## src/rtl/dmem_arbiter_if.sv

```systemverilog
// Bus bundle between the data-memory arbiter, its two requesters and the memory.
// The arbiter takes the slave view; whoever drives the requesters and the memory takes the master view.
interface dmem_arbiter_if #(
    parameter int ADR_W  = 5,
    parameter int DATA_W = 8
);
    logic              m0_req;
    logic              m0_we;
    logic [ADR_W-1:0]  m0_adr;
    logic [DATA_W-1:0] m0_wdata;
    logic [DATA_W-1:0] m0_rdata;
    logic              m0_done;

    logic              m1_req;
    logic              m1_we;
    logic [ADR_W-1:0]  m1_adr;
    logic [DATA_W-1:0] m1_wdata;
    logic [DATA_W-1:0] m1_rdata;
    logic              m1_done;

    logic [ADR_W-1:0]  mem_adr;
    logic [DATA_W-1:0] mem_data;
    logic              mem_read;
    logic              mem_write;
    logic [DATA_W-1:0] mem_out;

    logic              busy;
    logic              grant_id;

    modport slave (
        input  m0_req, m0_we, m0_adr, m0_wdata,
        input  m1_req, m1_we, m1_adr, m1_wdata,
        input  mem_out,
        output m0_rdata, m0_done, m1_rdata, m1_done,
        output mem_adr, mem_data, mem_read, mem_write,
        output busy, grant_id
    );

    modport master (
        output m0_req, m0_we, m0_adr, m0_wdata,
        output m1_req, m1_we, m1_adr, m1_wdata,
        output mem_out,
        input  m0_rdata, m0_done, m1_rdata, m1_done,
        input  mem_adr, mem_data, mem_read, mem_write,
        input  busy, grant_id
    );
endinterface

```

## src/rtl/dmem_arbiter.sv

```systemverilog
// Round-robin arbiter and access sequencer for the single-port data memory shared by
// the datapath load/store path (requester 0) and the stack push/pop unit (requester 1).
module dmem_arbiter #(
    parameter int ADR_W         = 5,
    parameter int DATA_W        = 8,
    parameter int ACCESS_CYCLES = 2
) (
    input  logic           clk,
    input  logic           rst,
    dmem_arbiter_if.slave  bus
);
    typedef enum logic [1:0] {IDLE, ACCESS, DONE} state_t;

    localparam logic [3:0] CNT_LOAD = 4'(ACCESS_CYCLES - 1);

    state_t            state_q, state_d;
    logic [3:0]        cnt_q, cnt_d;
    logic              grant_q, grant_d;
    logic              busy_q, busy_d;
    logic              rd_q, rd_d;
    logic              wr_q, wr_d;
    logic [ADR_W-1:0]  adr_q, adr_d;
    logic [DATA_W-1:0] data_q, data_d;
    logic [DATA_W-1:0] rdata0_q, rdata0_d;
    logic [DATA_W-1:0] rdata1_q, rdata1_d;
    logic              done0_q, done0_d;
    logic              done1_q, done1_d;

    logic              anyReq;
    logic              winner;
    logic              winWe;

    // On a tie the requester that did not win last time goes next.
    assign anyReq = bus.m0_req | bus.m1_req;
    assign winner = (bus.m0_req && bus.m1_req) ? ~grant_q : bus.m1_req;
    assign winWe  = winner ? bus.m1_we : bus.m0_we;

    always_ff @(posedge clk or negedge rst) begin
        if (!rst) begin
            state_q  <= IDLE;
            cnt_q    <= '0;
            grant_q  <= 1'b1;
            busy_q   <= 1'b0;
            rd_q     <= 1'b0;
            wr_q     <= 1'b0;
            adr_q    <= '0;
            data_q   <= '0;
            rdata0_q <= '0;
            rdata1_q <= '0;
            done0_q  <= 1'b0;
            done1_q  <= 1'b0;
        end else begin
            state_q  <= state_d;
            cnt_q    <= cnt_d;
            grant_q  <= grant_d;
            busy_q   <= busy_d;
            rd_q     <= rd_d;
            wr_q     <= wr_d;
            adr_q    <= adr_d;
            data_q   <= data_d;
            rdata0_q <= rdata0_d;
            rdata1_q <= rdata1_d;
            done0_q  <= done0_d;
            done1_q  <= done1_d;
        end
    end

    // Strobes are raised on the grant edge and dropped on the edge that leaves ACCESS,
    // so they stay high for exactly ACCESS_CYCLES cycles.
    always_comb begin
        state_d  = state_q;
        cnt_d    = cnt_q;
        grant_d  = grant_q;
        busy_d   = busy_q;
        rd_d     = rd_q;
        wr_d     = wr_q;
        adr_d    = adr_q;
        data_d   = data_q;
        rdata0_d = rdata0_q;
        rdata1_d = rdata1_q;
        done0_d  = done0_q;
        done1_d  = done1_q;

        case (state_q)
            IDLE: begin
                if (anyReq) begin
                    state_d = ACCESS;
                    grant_d = winner;
                    cnt_d   = CNT_LOAD;
                    busy_d  = 1'b1;
                    adr_d   = winner ? bus.m1_adr : bus.m0_adr;
                    data_d  = winner ? bus.m1_wdata : bus.m0_wdata;
                    wr_d    = winWe;
                    rd_d    = ~winWe;
                end
            end
            ACCESS: begin
                if (cnt_q == 4'd0) begin
                    state_d = DONE;
                    rd_d    = 1'b0;
                    wr_d    = 1'b0;
                    if (grant_q) begin
                        done1_d = 1'b1;
                    end else begin
                        done0_d = 1'b1;
                    end
                    if (rd_q && grant_q) begin
                        rdata1_d = bus.mem_out;
                    end else if (rd_q) begin
                        rdata0_d = bus.mem_out;
                    end
                end else begin
                    cnt_d = cnt_q - 4'd1;
                end
            end
            DONE: begin
                state_d = IDLE;
                busy_d  = 1'b0;
                done0_d = 1'b0;
                done1_d = 1'b0;
            end
            default: begin
                state_d = IDLE;
            end
        endcase
    end

    assign bus.mem_adr   = adr_q;
    assign bus.mem_data  = data_q;
    assign bus.mem_read  = rd_q;
    assign bus.mem_write = wr_q;
    assign bus.m0_rdata  = rdata0_q;
    assign bus.m1_rdata  = rdata1_q;
    assign bus.m0_done   = done0_q;
    assign bus.m1_done   = done1_q;
    assign bus.busy      = busy_q;
    assign bus.grant_id  = grant_q;

endmodule

```

## src/flat_wrapper.sv

```systemverilog
// flat-port wrapper written by rule: the top's interface ports become plain ports
module dmem_arbiter_flat 
#(
    parameter int ADR_W         = 5,
    parameter int DATA_W        = 8,
    parameter int ACCESS_CYCLES = 2
)
  (clk, rst, bus_m0_req, bus_m0_we, bus_m0_adr, bus_m0_wdata, bus_m1_req, bus_m1_we, bus_m1_adr, bus_m1_wdata, bus_mem_out, bus_m0_rdata, bus_m0_done, bus_m1_rdata, bus_m1_done, bus_mem_adr, bus_mem_data, bus_mem_read, bus_mem_write, bus_busy, bus_grant_id);
  dmem_arbiter_if #(.ADR_W(ADR_W), .DATA_W(DATA_W)) bus_i ();
  input  logic clk;
  input  logic rst;
  input wire logic [$bits(bus_i.m0_req)-1:0] bus_m0_req;
  input wire logic [$bits(bus_i.m0_we)-1:0] bus_m0_we;
  input wire logic [$bits(bus_i.m0_adr)-1:0] bus_m0_adr;
  input wire logic [$bits(bus_i.m0_wdata)-1:0] bus_m0_wdata;
  input wire logic [$bits(bus_i.m1_req)-1:0] bus_m1_req;
  input wire logic [$bits(bus_i.m1_we)-1:0] bus_m1_we;
  input wire logic [$bits(bus_i.m1_adr)-1:0] bus_m1_adr;
  input wire logic [$bits(bus_i.m1_wdata)-1:0] bus_m1_wdata;
  input wire logic [$bits(bus_i.mem_out)-1:0] bus_mem_out;
  output wire logic [$bits(bus_i.m0_rdata)-1:0] bus_m0_rdata;
  output wire logic [$bits(bus_i.m0_done)-1:0] bus_m0_done;
  output wire logic [$bits(bus_i.m1_rdata)-1:0] bus_m1_rdata;
  output wire logic [$bits(bus_i.m1_done)-1:0] bus_m1_done;
  output wire logic [$bits(bus_i.mem_adr)-1:0] bus_mem_adr;
  output wire logic [$bits(bus_i.mem_data)-1:0] bus_mem_data;
  output wire logic [$bits(bus_i.mem_read)-1:0] bus_mem_read;
  output wire logic [$bits(bus_i.mem_write)-1:0] bus_mem_write;
  output wire logic [$bits(bus_i.busy)-1:0] bus_busy;
  output wire logic [$bits(bus_i.grant_id)-1:0] bus_grant_id;
  assign bus_i.m0_req = bus_m0_req;
  assign bus_i.m0_we = bus_m0_we;
  assign bus_i.m0_adr = bus_m0_adr;
  assign bus_i.m0_wdata = bus_m0_wdata;
  assign bus_i.m1_req = bus_m1_req;
  assign bus_i.m1_we = bus_m1_we;
  assign bus_i.m1_adr = bus_m1_adr;
  assign bus_i.m1_wdata = bus_m1_wdata;
  assign bus_i.mem_out = bus_mem_out;
  assign bus_m0_rdata = bus_i.m0_rdata;
  assign bus_m0_done = bus_i.m0_done;
  assign bus_m1_rdata = bus_i.m1_rdata;
  assign bus_m1_done = bus_i.m1_done;
  assign bus_mem_adr = bus_i.mem_adr;
  assign bus_mem_data = bus_i.mem_data;
  assign bus_mem_read = bus_i.mem_read;
  assign bus_mem_write = bus_i.mem_write;
  assign bus_busy = bus_i.busy;
  assign bus_grant_id = bus_i.grant_id;
  dmem_arbiter #(.ADR_W(ADR_W), .DATA_W(DATA_W), .ACCESS_CYCLES(ACCESS_CYCLES)) u_core (.clk(clk), .rst(rst), .bus(bus_i));
endmodule
```

## config.mk

```make
export PLATFORM = ihp-sg13g2
export DESIGN_NAME = dmem_arbiter_flat
export DESIGN_NICKNAME = d
export VERILOG_FILES = /design/src/rtl/dmem_arbiter_if.sv /design/src/rtl/dmem_arbiter.sv /design/src/flat_wrapper.sv
export SDC_FILE = /design/constraint.sdc
export NUM_CORES = 1
export LEC_CHECK = 0
export BUFFER_PORTS_ARGS = -buffer_cell sg13g2_buf_1
export CORE_AREA = 20 20 100 103
export CTS_CLUSTER_SIZE = 7
export DETAILED_ROUTE_END_ITERATION = 10
export DIE_AREA = 0 0 120 123
export PLACE_DENSITY = 0.92
export SETUP_SLACK_MARGIN = 0.4
export SLEW_MARGIN = 10
export SYNTH_ARGS = -nofsm -noshare
export SYNTH_HDL_FRONTEND = slang
export SYNTH_SLANG_ARGS = --single-unit
```

## constraint.sdc

```tcl
create_clock -name clk -period 3.5 [get_ports clk]
set_input_delay 0.175 -clock clk [delete_from_list [all_inputs] [get_ports clk]]
set_output_delay 0.175 -clock clk [all_outputs]
set_load 0.02 [all_outputs]
```

==> flow_metrics.py, run 1 <==
metrics = {
    "critical_path": {
        "crit_required_ns": 3.61,
        "reg2reg_from": "u_core.state_q[0]",
        "rr_worst_depth": 5,
        "crit_family": "simple AND/OR/NAND/NOR gates",
        "cpMaxStageDelayCell": "nand3_1",
        "r2r_slack_ns": 2.03,
        "path_max_fanout": 8,
        "worst-setup-path-type": "register to register",
        "crit_buf_inv": 1,
        "cpMostUsedCell": "nand3_1",
        "max_stage_delay_ns": 0.40,
        "r2r_end": "u_core.bus.m1_rdata[2]",
        "crit_arrival_ns": 1.57,
        "critPathLaunchType": "register",
        "end_kind": "register",
        "cp_cell_sequence": "nor2b_2, nand3_1, inv_2, nand3_1, mux2_1",
    },
    "yosys": {
        "syn_area_um2": 3290,
        "synth.distinct_cells": 22,
        "ys_seq_area_share_pct": 61.0,
        "synth_top_flop_cell": "dfrbpq_1",
        "syn_avg_cell_area_um2": 23.7,
        "synth_cells": 139,
        "syn_nets": 179,
        "synth-seq-cells": 41,
        "yosysWarnings": 1,
    },
    "placement": {
        "gp_congestion": 0.594,
        "dp_hpwl_mm": 5.21,
        "placedInstanceArea_um2": 3810,
        "place_ws_ns": 2.02,
        "io_buffers": 74,
    },
    "sta": {
        "timing.final.crit_period_ns": 1.47,
        "fin_setup_tns_ns": 0,
        "fmax_mhz": 682,
        "rsz0062_at_grt": "no",
        "fanout_violations": 0,
        "worst_pin_slew_ns": 0.528,
        "whs_ns": 0.154,
        "max-slew-margin-rel_pct": 78.9,
        "drv_slew": 0,
        "timing.final.hold_violations": 0,
        "setup_violations": 0,
        "timing.final.crit_share_pct": 41.9,
        "setup_ws_ns": 2.03,
        "skew_ns": 0.00639,
    },
    "floorplanning": {
        "start_util_pct": 52.1,
        "die_w_um": 120,
        "core_area_um2": 6330,
        "die-height_um": 123,
        "taps": 0,
        "rows": 21,
        "die_area_um2": 14800,
        "io_pins": 75,
    },
    "detailed_routing": {
        "dr.pass1.iters": 4,
        "first_iter_violations": 66,
        "routed_wl_mm": 6.38,
        "ant_nets": 0,
        "wl_metal2_mm": 3.24,
        "dr_wl_metal4_um": 99,
        "wl_per_cell_um": 27.7,
        "via_count": 1288,
        "wl_metal3_mm": 3.04,
        "drc": 0,
        "top_layer": "Metal4",
        "viasPerCell": 5.60,
    },
    "worst_hold_path": {
        "min_to": "u_core.bus.m1_rdata[7]",
        "min_path_cells": 2,
        "hold_class": "primary input to register",
        "holdCritStartpoint": "bus_mem_out[7]",
    },
    "cts": {
        "numClockSinks": 41,
        "h-tree-depth": 3,
        "root_buffer": "buf_4",
        "cts_buffers": 9,
        "insertion_delay_ns": 0.23,
        "clkTransAtPathRegs_ns": 0.04,
        "cts_buffer_depth": 2,
        "cts_tree": "built",
        "cts_setup_buffers": 0,
        "ctsHoldBuffers": 0,
        "cts.repair.resized": 0,
    },
    "run": {
        "max_cap_viol_count": 0,
    },
    "power_and_ir_drop": {
        "switching_share_pct": 27.3,
        "p_int_uw": 1280,
        "power_frac_seq_pct": 57.2,
        "cellPowerDensity_nw_per_um2": 441,
        "clkPwrFrac_pct": 11.8,
        "peakVddDrop_mv": 2.48,
        "p_switching_uw": 479,
        "leakagePower_uw": 0.171,
        "share_comb_of_total_power_pct": 31.0,
    },
    "global_route": {
        "grt_max_degree": 9,
        "grt_antenna_before_repair": 0,
        "overflow": 0,
        "track_usage_pct": 6.21,
        "grt_pass1_wl_mm": 9.74,
        "grt_pass1_vias": 1361,
    },
    "finish": {
        "design_area_um2": 3980,
        "diodes": 0,
        "finalNetCount": 265,
        "area_growth_pct": 20.8,
        "drive_above_1_share_pct": 5.65,
    },
    "outcome": {
        "status": "complete, no violations",
    },
}
==> worst register-to-register path: cells and delay by family, from the launching register on <==
| family | cells | stage delay [ns] |
|---|---|---|
| buffers and inverters | 1 | 0.07 |
| DFF | 1 | 0.23 |
| and+or+nand+nor | 3 | 0.82 |
| muxes | 1 | 0.23 |
==> layout by cell type (no fill, tap or decap), types with 2 or more instances in the layout <==
master / count
and3_1: 2
o21ai_1: 9
or2_1: 2
nand2_1: 3
buf_4: 9
a21oi_1: 2
nor2_1: 7
nor3_1: 3
buf_1: 82
inv_1: 11
nand2b_1: 4
mux2_1: 43
a21o_1: 2
dfrbpq_1: 41
nand3_1: 5
==> power by group through the flow <==
| stage | Combinational (uW) | Sequential, uW | Clock, uW |
|---|---|---|---|
| after floorplan | 271 | 1110 | 0 |
| after global placement | 535 | 1010 | 0 |
| after detailed placement | 547 | 1010 | 0 |
| after CTS | 552 | 1010 | 211 |
| after global routing | 593 | 1020 | 228 |
| final | 543 | 1000 | 207 |
==> flip-flops by register name (all words and copies together), names as in the netlist <==
register              flops
u_core.bus.mem_data       8
u_core.bus.grant_id       1
u_core.bus.mem_read       1
u_core.cnt_q              4
u_core.bus.m0_done        1
u_core.bus.mem_write      1
u_core.bus.m1_done        1
u_core.bus.m1_rdata       8
u_core.state_q            2
u_core.bus.busy           1
u_core.bus.m0_rdata       8
u_core.bus.mem_adr        5
==> layer usage <==
metal,track usage [%],vias up
Metal1,-,694
Metal4,0,0
Metal5,0,-
Metal3,9.80,25
Metal2,15.7,569
==> area by class of cell <==
type / instances / area, um2
Clock inverter: 7 / 38.1
Multi-Input combinational cell: 86 / 1180
Clock buffer: 9 / 131
Timing Repair Buffer: 82 / 595
Inverter: 5 / 29.0
Fill cell: 315 / 2350
Sequential cell: 41 / 2010
==> worst max path at each step <==
stage                 startpoint                endpoint  slack [ns]  cells after the start
3_3_place_gp          bus_m0_req    u_core.bus.mem_write        2.06                      6
2_1_floorplan  u_core.state_q[0]  u_core.bus.m0_rdata[0]        2.41                      6
5_1_grt        u_core.state_q[0]  u_core.bus.m1_rdata[5]        1.87                      5
3_5_place_dp          bus_m0_req    u_core.bus.mem_write        2.02                      6
4_1_cts        u_core.state_q[0]  u_core.bus.m1_rdata[1]        2.01                      5
6_report       u_core.state_q[0]  u_core.bus.m1_rdata[2]        2.03                      5
==> per-stage QoR <==
step | cells | utilization (%) | total power [uW]
after global routing | 230 | 62.9 | 1840
after global placement | 214 | 60.2 | 1540
final | 230 | 62.9 | 1750
after floorplan | 139 | - | 1380
after detailed placement | 214 | 60.2 | 1560
after CTS | 230 | 62.9 | 1770
==> synthesized netlist by cell type, types with 3 or more instances <==
cell type	instances	area, um2
nor3_1	3	27.2
buf_1	3	21.8
mux2_1	43	780
nand3_1	5	45.4
nand2b_1	4	36.3
o21ai_1	9	81.6
nor2_1	7	50.8
dfrbpq_1	41	2010
inv_1	4	21.8
nand2_1	3	21.8
==> cells by family after synthesis <==
family,count (synthesis),share of synthesized area (%)
DFF,41,61.0
muxes,43,23.7
AOI/OAI and AO/OA,13,3.80
and+or+nand+nor,30,8.26
buffers and inverters,12,3.25
(Power assumes the default switching activity.)
==> run 2, diff against run 1 <==
--- a/config.mk
+++ b/config.mk
@@ -6,11 +6,11 @@
 export NUM_CORES = 1
 export LEC_CHECK = 0
 export BUFFER_PORTS_ARGS = -buffer_cell sg13g2_buf_1
-export CORE_AREA = 20 20 100 103
+export CORE_AREA = 20 20 103 106
 export CTS_CLUSTER_SIZE = 7
 export DETAILED_ROUTE_END_ITERATION = 10
-export DIE_AREA = 0 0 120 123
-export PLACE_DENSITY = 0.92
+export DIE_AREA = 0 0 123 126
+export PLACE_DENSITY = 0.86
 export SETUP_SLACK_MARGIN = 0.4
 export SLEW_MARGIN = 10
 export SYNTH_ARGS = -nofsm -noshare
==> constraint.sdc (replaced) <==
create_clock -name clk -period 1.5 [get_ports clk]
set_input_delay 0.075 -clock clk [delete_from_list [all_inputs] [get_ports clk]]
set_output_delay 0.075 -clock clk [all_outputs]
set_load 0.02 [all_outputs]
==> run 2 against run 1 <==
Against the previous run:
- clock skew up 0.0017 ns
- clock-buffer cell count unchanged
- largest power group unchanged
- critical endpoint is now u_core.bus.m0_rdata[1]
- sequential power up 130%
==> flow_metrics.py, run 2 (synthesis results as in run 1) <==
metrics = {
    "finish": {
        "drive_above_1_share_pct": 8.44,
        "diodes": 0,
        "area_growth_pct": 22.7,
        "final_common_cell": "buf_1",
        "layout_common_cells": "85 x buf_1, 43 x mux2_1, 39 x dfrbpq_1",
        "design_area_um2": 4040,
        "finalNetCount": 272,
    },
    "critical_path": {
        "crit_end": "u_core.bus.m0_rdata[1]",
        "r2r_end": "u_core.bus.m0_rdata[1]",
        "reg2reg_from": "u_core.state_q[0]",
        "rr_worst_depth": 5,
        "critPathLaunchType": "register",
        "r2r_slack_ns": 0.45,
        "crit_arrival_ns": 1.15,
        "worst-setup-path-type": "register to register",
        "crit_required_ns": 1.60,
        "path_max_fanout": 8,
        "end_kind": "register",
        "critPathLaunch": "u_core.state_q[0]",
    },
    "cts": {
        "ctsHoldBuffers": 0,
        "cts_buffer_depth": 2,
        "clkTransAtPathRegs_ns": 0.05,
        "insertion_delay_ns": 0.22,
        "cts_tree": "built",
        "root_buffer": "buf_4",
        "h-tree-depth": 3,
        "numClockSinks": 41,
        "cts_buffers": 9,
    },
    "sta": {
        "whs_ns": 0.0558,
        "timing.final.crit_period_ns": 1.05,
        "max-slew-margin-rel_pct": 91.2,
        "timing.final.crit_share_pct": 69.8,
        "fmax_mhz": 955,
        "setup_violations": 0,
        "rsz0062_at_grt": "yes",
        "fanout_violations": 0,
        "setup_ws_ns": 0.453,
        "skew_ns": 0.00810,
        "drv_slew": 0,
        "worst_pin_slew_ns": 0.219,
        "fin_setup_tns_ns": 0,
        "timing.final.hold_violations": 0,
    },
    "placement": {
        "io_buffers": 74,
        "place_ws_ns": 0.291,
        "dp_hpwl_mm": 5.00,
        "placedInstanceArea_um2": 3860,
        "gp_congestion": 0.605,
    },
    "power_and_ir_drop": {
        "peakVddDrop_mv": 9.65,
        "switching_share_pct": 26.9,
        "finalPower_uw": 4110,
        "clkPwrFrac_pct": 11.6,
        "p_switching_uw": 1100,
        "power_frac_seq_pct": 57.0,
        "p_int_uw": 3000,
        "share_comb_of_total_power_pct": 31.4,
        "cellPowerDensity_nw_per_um2": 1020,
        "leakagePower_uw": 0.202,
    },
    "floorplanning": {
        "core_area_um2": 6870,
        "die-height_um": 126,
        "start_util_pct": 48.0,
        "die_w_um": 123,
        "die_area_um2": 15500,
        "rows": 22,
        "io_pins": 75,
        "taps": 0,
    },
    "worst_hold_path": {
        "min_path_cells": 2,
        "hold_class": "primary input to register",
    },
    "run": {
        "max_cap_viol_count": 0,
    },
    "detailed_routing": {
        "drc": 0,
        "via_count": 1284,
        "routed_wl_mm": 6.00,
        "wl_per_cell_um": 25.3,
        "dr.pass1.iters": 4,
        "ant_nets": 0,
        "viasPerCell": 5.42,
        "first_iter_violations": 23,
    },
    "global_route": {
        "track_usage_pct": 5.55,
        "grt_pass1_wl_mm": 9.31,
        "grt_pass1_vias": 1392,
        "grt_antenna_before_repair": 0,
        "overflow": 0,
        "grt_max_degree": 9,
    },
    "outcome": {
        "status": "complete, no violations",
    },
}
==> run 2: cell types whose count changed in the layout (fill, tap and decap cells not counted) <==
cell,before,now
dfrbpq_2,0,2
buf_1,82,85
and3_1,2,1
and3_2,0,1
dfrbpq_1,41,39
buf_2,0,4
==> run 2: worst max-delay path, cell delays in order, from the launching register on <==
cell and delay (ns):
dfrbpq_2 0.21, nor2b_2 0.12, nand3_1 0.11, inv_2 0.05
and3_2 0.24, mux2_1 0.19
==> run 2: what timing repair did <==
action	in CTS	in global routing
endpoints found under the setup margin	16	23
pin swaps	0	1
setup buffers	1	0
resized for setup	2	4
==> run 2: worst min-delay path by stage <==
stage,start,end
floorplan,rst,u_core.bus.busy
global placement,bus_mem_out[2],u_core.bus.m0_rdata[2]
detailed placement,bus_mem_out[2],u_core.bus.m1_rdata[2]
CTS,bus_mem_out[2],u_core.bus.m1_rdata[2]
global route,bus_mem_out[3],u_core.bus.m0_rdata[3]
finish,bus_mem_out[2],u_core.bus.m1_rdata[2]
==> run 2: cell type report <==
class | count | area, um2
repair buffers | 89 | 653
clock buffers | 9 | 131
flip-flops and latches | 41 | 2010
clock inverters | 7 | 38.1
fillers | 346 | 2830
inverters | 5 | 29.0
multi-input cells | 86 | 1180
==> run 2: stage by stage <==
| step | utilization (%) | cells |
|---|---|---|
| global placement | 56.2 | 220 |
| CTS | 58.7 | 237 |
| finish | 58.9 | 237 |
| detailed placement | 56.2 | 220 |
| floorplan | - | 139 |
| global route | 58.9 | 237 |
==> run 2: power groups by stage <==
stage	clock network, uW	registers (uW)	logic [uW]
floorplan	0	2580	631
global placement	0	2350	1260
detailed placement	0	2360	1290
CTS	491	2350	1300
global route	538	2380	1400
finish	478	2340	1290
==> run 2: routing by layer <==
metal / wire (um) / track usage [%] / part of all wire [%]
Metal2: 2720 / 12.0 / 45
Metal3: 3270 / 10.3 / 54
Metal4: 21 / 0 / 0.35
Metal5: 0 / 0 / 0
==> run 3, diff against run 2 <==
--- a/config.mk
+++ b/config.mk
@@ -5,12 +5,13 @@
 export SDC_FILE = /design/constraint.sdc
 export NUM_CORES = 1
 export LEC_CHECK = 0
+export ABC_AREA = 1
 export BUFFER_PORTS_ARGS = -buffer_cell sg13g2_buf_1
-export CORE_AREA = 20 20 103 106
+export CORE_AREA = 20 20 90 144
 export CTS_CLUSTER_SIZE = 7
 export DETAILED_ROUTE_END_ITERATION = 10
-export DIE_AREA = 0 0 123 126
-export PLACE_DENSITY = 0.86
+export DIE_AREA = 0 0 110 164
+export PLACE_DENSITY = 0.82
 export SETUP_SLACK_MARGIN = 0.4
 export SLEW_MARGIN = 10
 export SYNTH_ARGS = -nofsm -noshare
==> constraint.sdc (replaced) <==
create_clock -name clk -period 0.9 [get_ports clk]
set_input_delay 0.045 -clock clk [delete_from_list [all_inputs] [get_ports clk]]
set_output_delay 0.045 -clock clk [all_outputs]
set_load 0.02 [all_outputs]
==> run 3 against run 2 <==
Against the previous run:
- final cell count rose by 71%
- via count grew 78%
- highest routed layer unchanged
- synthesized area grew 13%
- the run now ends with negative setup slack unresolved
- cell area rose by 55%
- die area rose by 16%
- hold slack worse by 0.043 ns
- critical path type unchanged
- worst setup slack got worse by 0.54 ns
- combinational power rose to 4.1 times the previous value
==> flow_metrics.py, run 3 <==
metrics = {
    "outcome": {
        "status": "finished with violations",
        "violations": "negative setup slack",
    },
    "worst_hold_path": {
        "min_path_cells": 3,
        "hold_class": "primary input to register",
        "holdCritStartpoint": "bus_mem_out[4]",
        "min_to": "u_core.bus.m1_rdata[4]",
    },
    "global_route": {
        "grt_max_degree": 9,
        "overflow": 0,
        "track_usage_pct": 7.92,
        "grt_pass1_wl_mm": 15.0,
        "grt_antenna_before_repair": 0,
        "grt_pass1_vias": 2121,
    },
    "detailed_routing": {
        "via_count": 2287,
        "wl_per_cell_um": 27.0,
        "dr.pass1.iters": 4,
        "first_iter_violations": 169,
        "wl_metal2_mm": 6.60,
        "drc": 0,
        "routed_wl_mm": 11.0,
        "dr_wl_metal4_um": 709,
        "viasPerCell": 5.63,
        "ant_nets": 0,
        "wl_metal3_mm": 3.65,
    },
    "power_and_ir_drop": {
        "peakVddDrop_mv": 16.3,
        "cellPowerDensity_nw_per_um2": 1670,
        "leakagePower_uw": 0.210,
    },
    "yosys": {
        "syn_avg_cell_area_um2": 16.2,
        "synth_cells": 230,
        "syn_area_um2": 3730,
        "synth-seq-cells": 41,
        "synthTopCellsByArea": "dfrbpq_1 54%, nand2_1 12%, nand3_1 6.3%, nor2_2 5.2%, a21oi_2 3.9%",
        "synth_area_leader_cell": "dfrbpq_1",
        "synth.distinct_cells": 20,
        "yosysMostFrequentCell": "nand2_1",
        "yosys-top-cells-count": "63 x nand2_1, 41 x dfrbpq_1, 26 x nand3_1",
        "synth_top_flop_cell": "dfrbpq_1",
        "syn_nets": 270,
        "yosysWarnings": 1,
        "synth_top_area_share_pct": 53.8,
        "ys_seq_area_share_pct": 53.8,
    },
    "critical_path": {
        "crit_arrival_ns": 1.10,
        "r2r_end": "u_core.bus.m0_rdata[6]",
        "worst-setup-path-type": "register to register",
        "rr_worst_depth": 6,
        "crit_required_ns": 1.01,
        "r2r_slack_ns": -0.09,
        "critPathLaunchType": "register",
        "path_max_fanout": 4,
        "end_kind": "register",
        "reg2reg_from": "u_core.cnt_q[0]",
    },
    "sta": {
        "timing.final.hold_violations": 0,
        "setup_ws_ns": -0.0905,
        "timing.final.crit_period_ns": 0.991,
        "timing.final.crit_share_pct": 110,
        "whs_ns": 0.0131,
        "skew_ns": 0.00790,
        "fmax_mhz": 1010,
        "fanout_violations": 0,
        "drv_slew": 0,
        "rsz0062_at_grt": "yes",
        "max-slew-margin-rel_pct": 89.9,
        "setup_violations": 18,
        "worst_pin_slew_ns": 0.254,
    },
    "floorplanning": {
        "die_w_um": 110,
        "die-height_um": 164,
        "start_util_pct": 44.4,
        "die_area_um2": 18000,
        "taps": 0,
        "io_pins": 75,
        "rows": 32,
        "core_area_um2": 8420,
    },
    "cts": {
        "clkTransAtPathRegs_ns": 0.05,
        "cts_buffer_depth": 2,
        "h-tree-depth": 3,
        "numClockSinks": 41,
        "cts_tree": "built",
        "ctsHoldBuffers": 15,
        "insertion_delay_ns": 0.23,
        "cts_buffers": 9,
        "root_buffer": "buf_4",
    },
    "run": {
        "max_cap_viol_count": 0,
    },
    "placement": {
        "gp_congestion": 0.537,
        "io_buffers": 74,
        "dp_hpwl_mm": 6.69,
    },
    "finish": {
        "diodes": 0,
        "final_util_pct": 74.2,
        "finalNetCount": 441,
        "fill_cells": 330,
        "drive_above_1_share_pct": 42.1,
        "layout_common_cells": "90 x buf_1, 49 x buf_8, 45 x nand2_1",
        "area_growth_pct": 67.4,
        "final_common_cell": "buf_1",
    },
}
[run 3: logic make-up (layout without fill, tap and decap cells)]
| family | count (synthesis) | after routing | share of synthesized area (%) |
|---|---|---|---|
| simple gates | 142 | 142 | 32.0 |
| compound gates | 24 | 24 | 7.29 |
| flops | 41 | 41 | 53.8 |
| buf+inv | 22 | 198 | 6.56 |
| xor+xnor | 1 | 1 | 0.389 |
[run 3: final cells by class]
| cell class | instances | area, um2 | share of cell area [%] |
|---|---|---|---|
| flip-flops and latches | 41 | 2080 | 33.2 |
| clock buffers | 9 | 131 | 2.09 |
| clock inverters | 7 | 38.1 | 0.610 |
| multi-input cells | 167 | 1570 | 25.1 |
| inverters | 12 | 87.1 | 1.39 |
| repair buffers | 170 | 2350 | 37.6 |
[run 3: metrics by stage]
step / instances / setup TNS, ns / total power, uW / setup WS [ns] / instance area (um2)
detailed placement: 323 / -0.00406 / 6820 / -0.00406 / 4480
global route: 406 / -1.87 / 10900 / -0.149 / 6250
finish: 406 / -0.662 / 10400 / -0.0905 / 6250
global placement: 323 / 0 / 6700 / 0.0132 / 4480
CTS: 392 / -0.00837 / 9790 / -0.00708 / 5970
floorplan: 230 / 0 / 5950 / 0.0501 / 3810
[run 3: worst max path at each step]
stage / from / cells past startpoint / end / slack (ns)
after floorplan: u_core.state_q[0] / 8 / u_core.bus.m0_rdata[1] / 0.05
after CTS: u_core.cnt_q[0] / 5 / u_core.bus.m1_rdata[6] / -0.007
final: u_core.cnt_q[0] / 6 / u_core.bus.m0_rdata[6] / -0.09
after global routing: u_core.cnt_q[0] / 6 / u_core.bus.m0_rdata[6] / -0.15
after global placement: u_core.bus.grant_id / 5 / u_core.bus.mem_data[4] / 0.01
after detailed placement: u_core.cnt_q[0] / 5 / u_core.bus.m1_rdata[6] / -0.004
[run 3: where the power goes]
part	total, uW	switching (uW)	internal, uW
sequential	4310	484	3820
combinational	5300	2310	2990
clock	831	440	391
total	10400	3230	7210
[run 3: per-layer routing]
layer,vias up,track usage (%),part of all wire [%]
Metal1,1113,-,-
Metal2,1066,25.0,60
Metal3,108,9.08,33
Metal4,0,0.0548,6.5
Metal5,-,0,0
[run 3: worst max-delay path: stages, from the launching register on]
cell and delay [ns]:
dfrbpq_2 0.19, nor2_2 0.07, nand3_1 0.18, nor2_2 0.16
buf_1 0.12, nand3_1 0.11, nand2_1 0.05
[run 3: timing repair]
action / in CTS / in global routing
pin swaps: 21 / 20
setup buffers: 38 / 14
hold endpoints to repair: 16 / 2
resized for setup: 122 / 29
endpoints found under the setup margin: 76 / 76
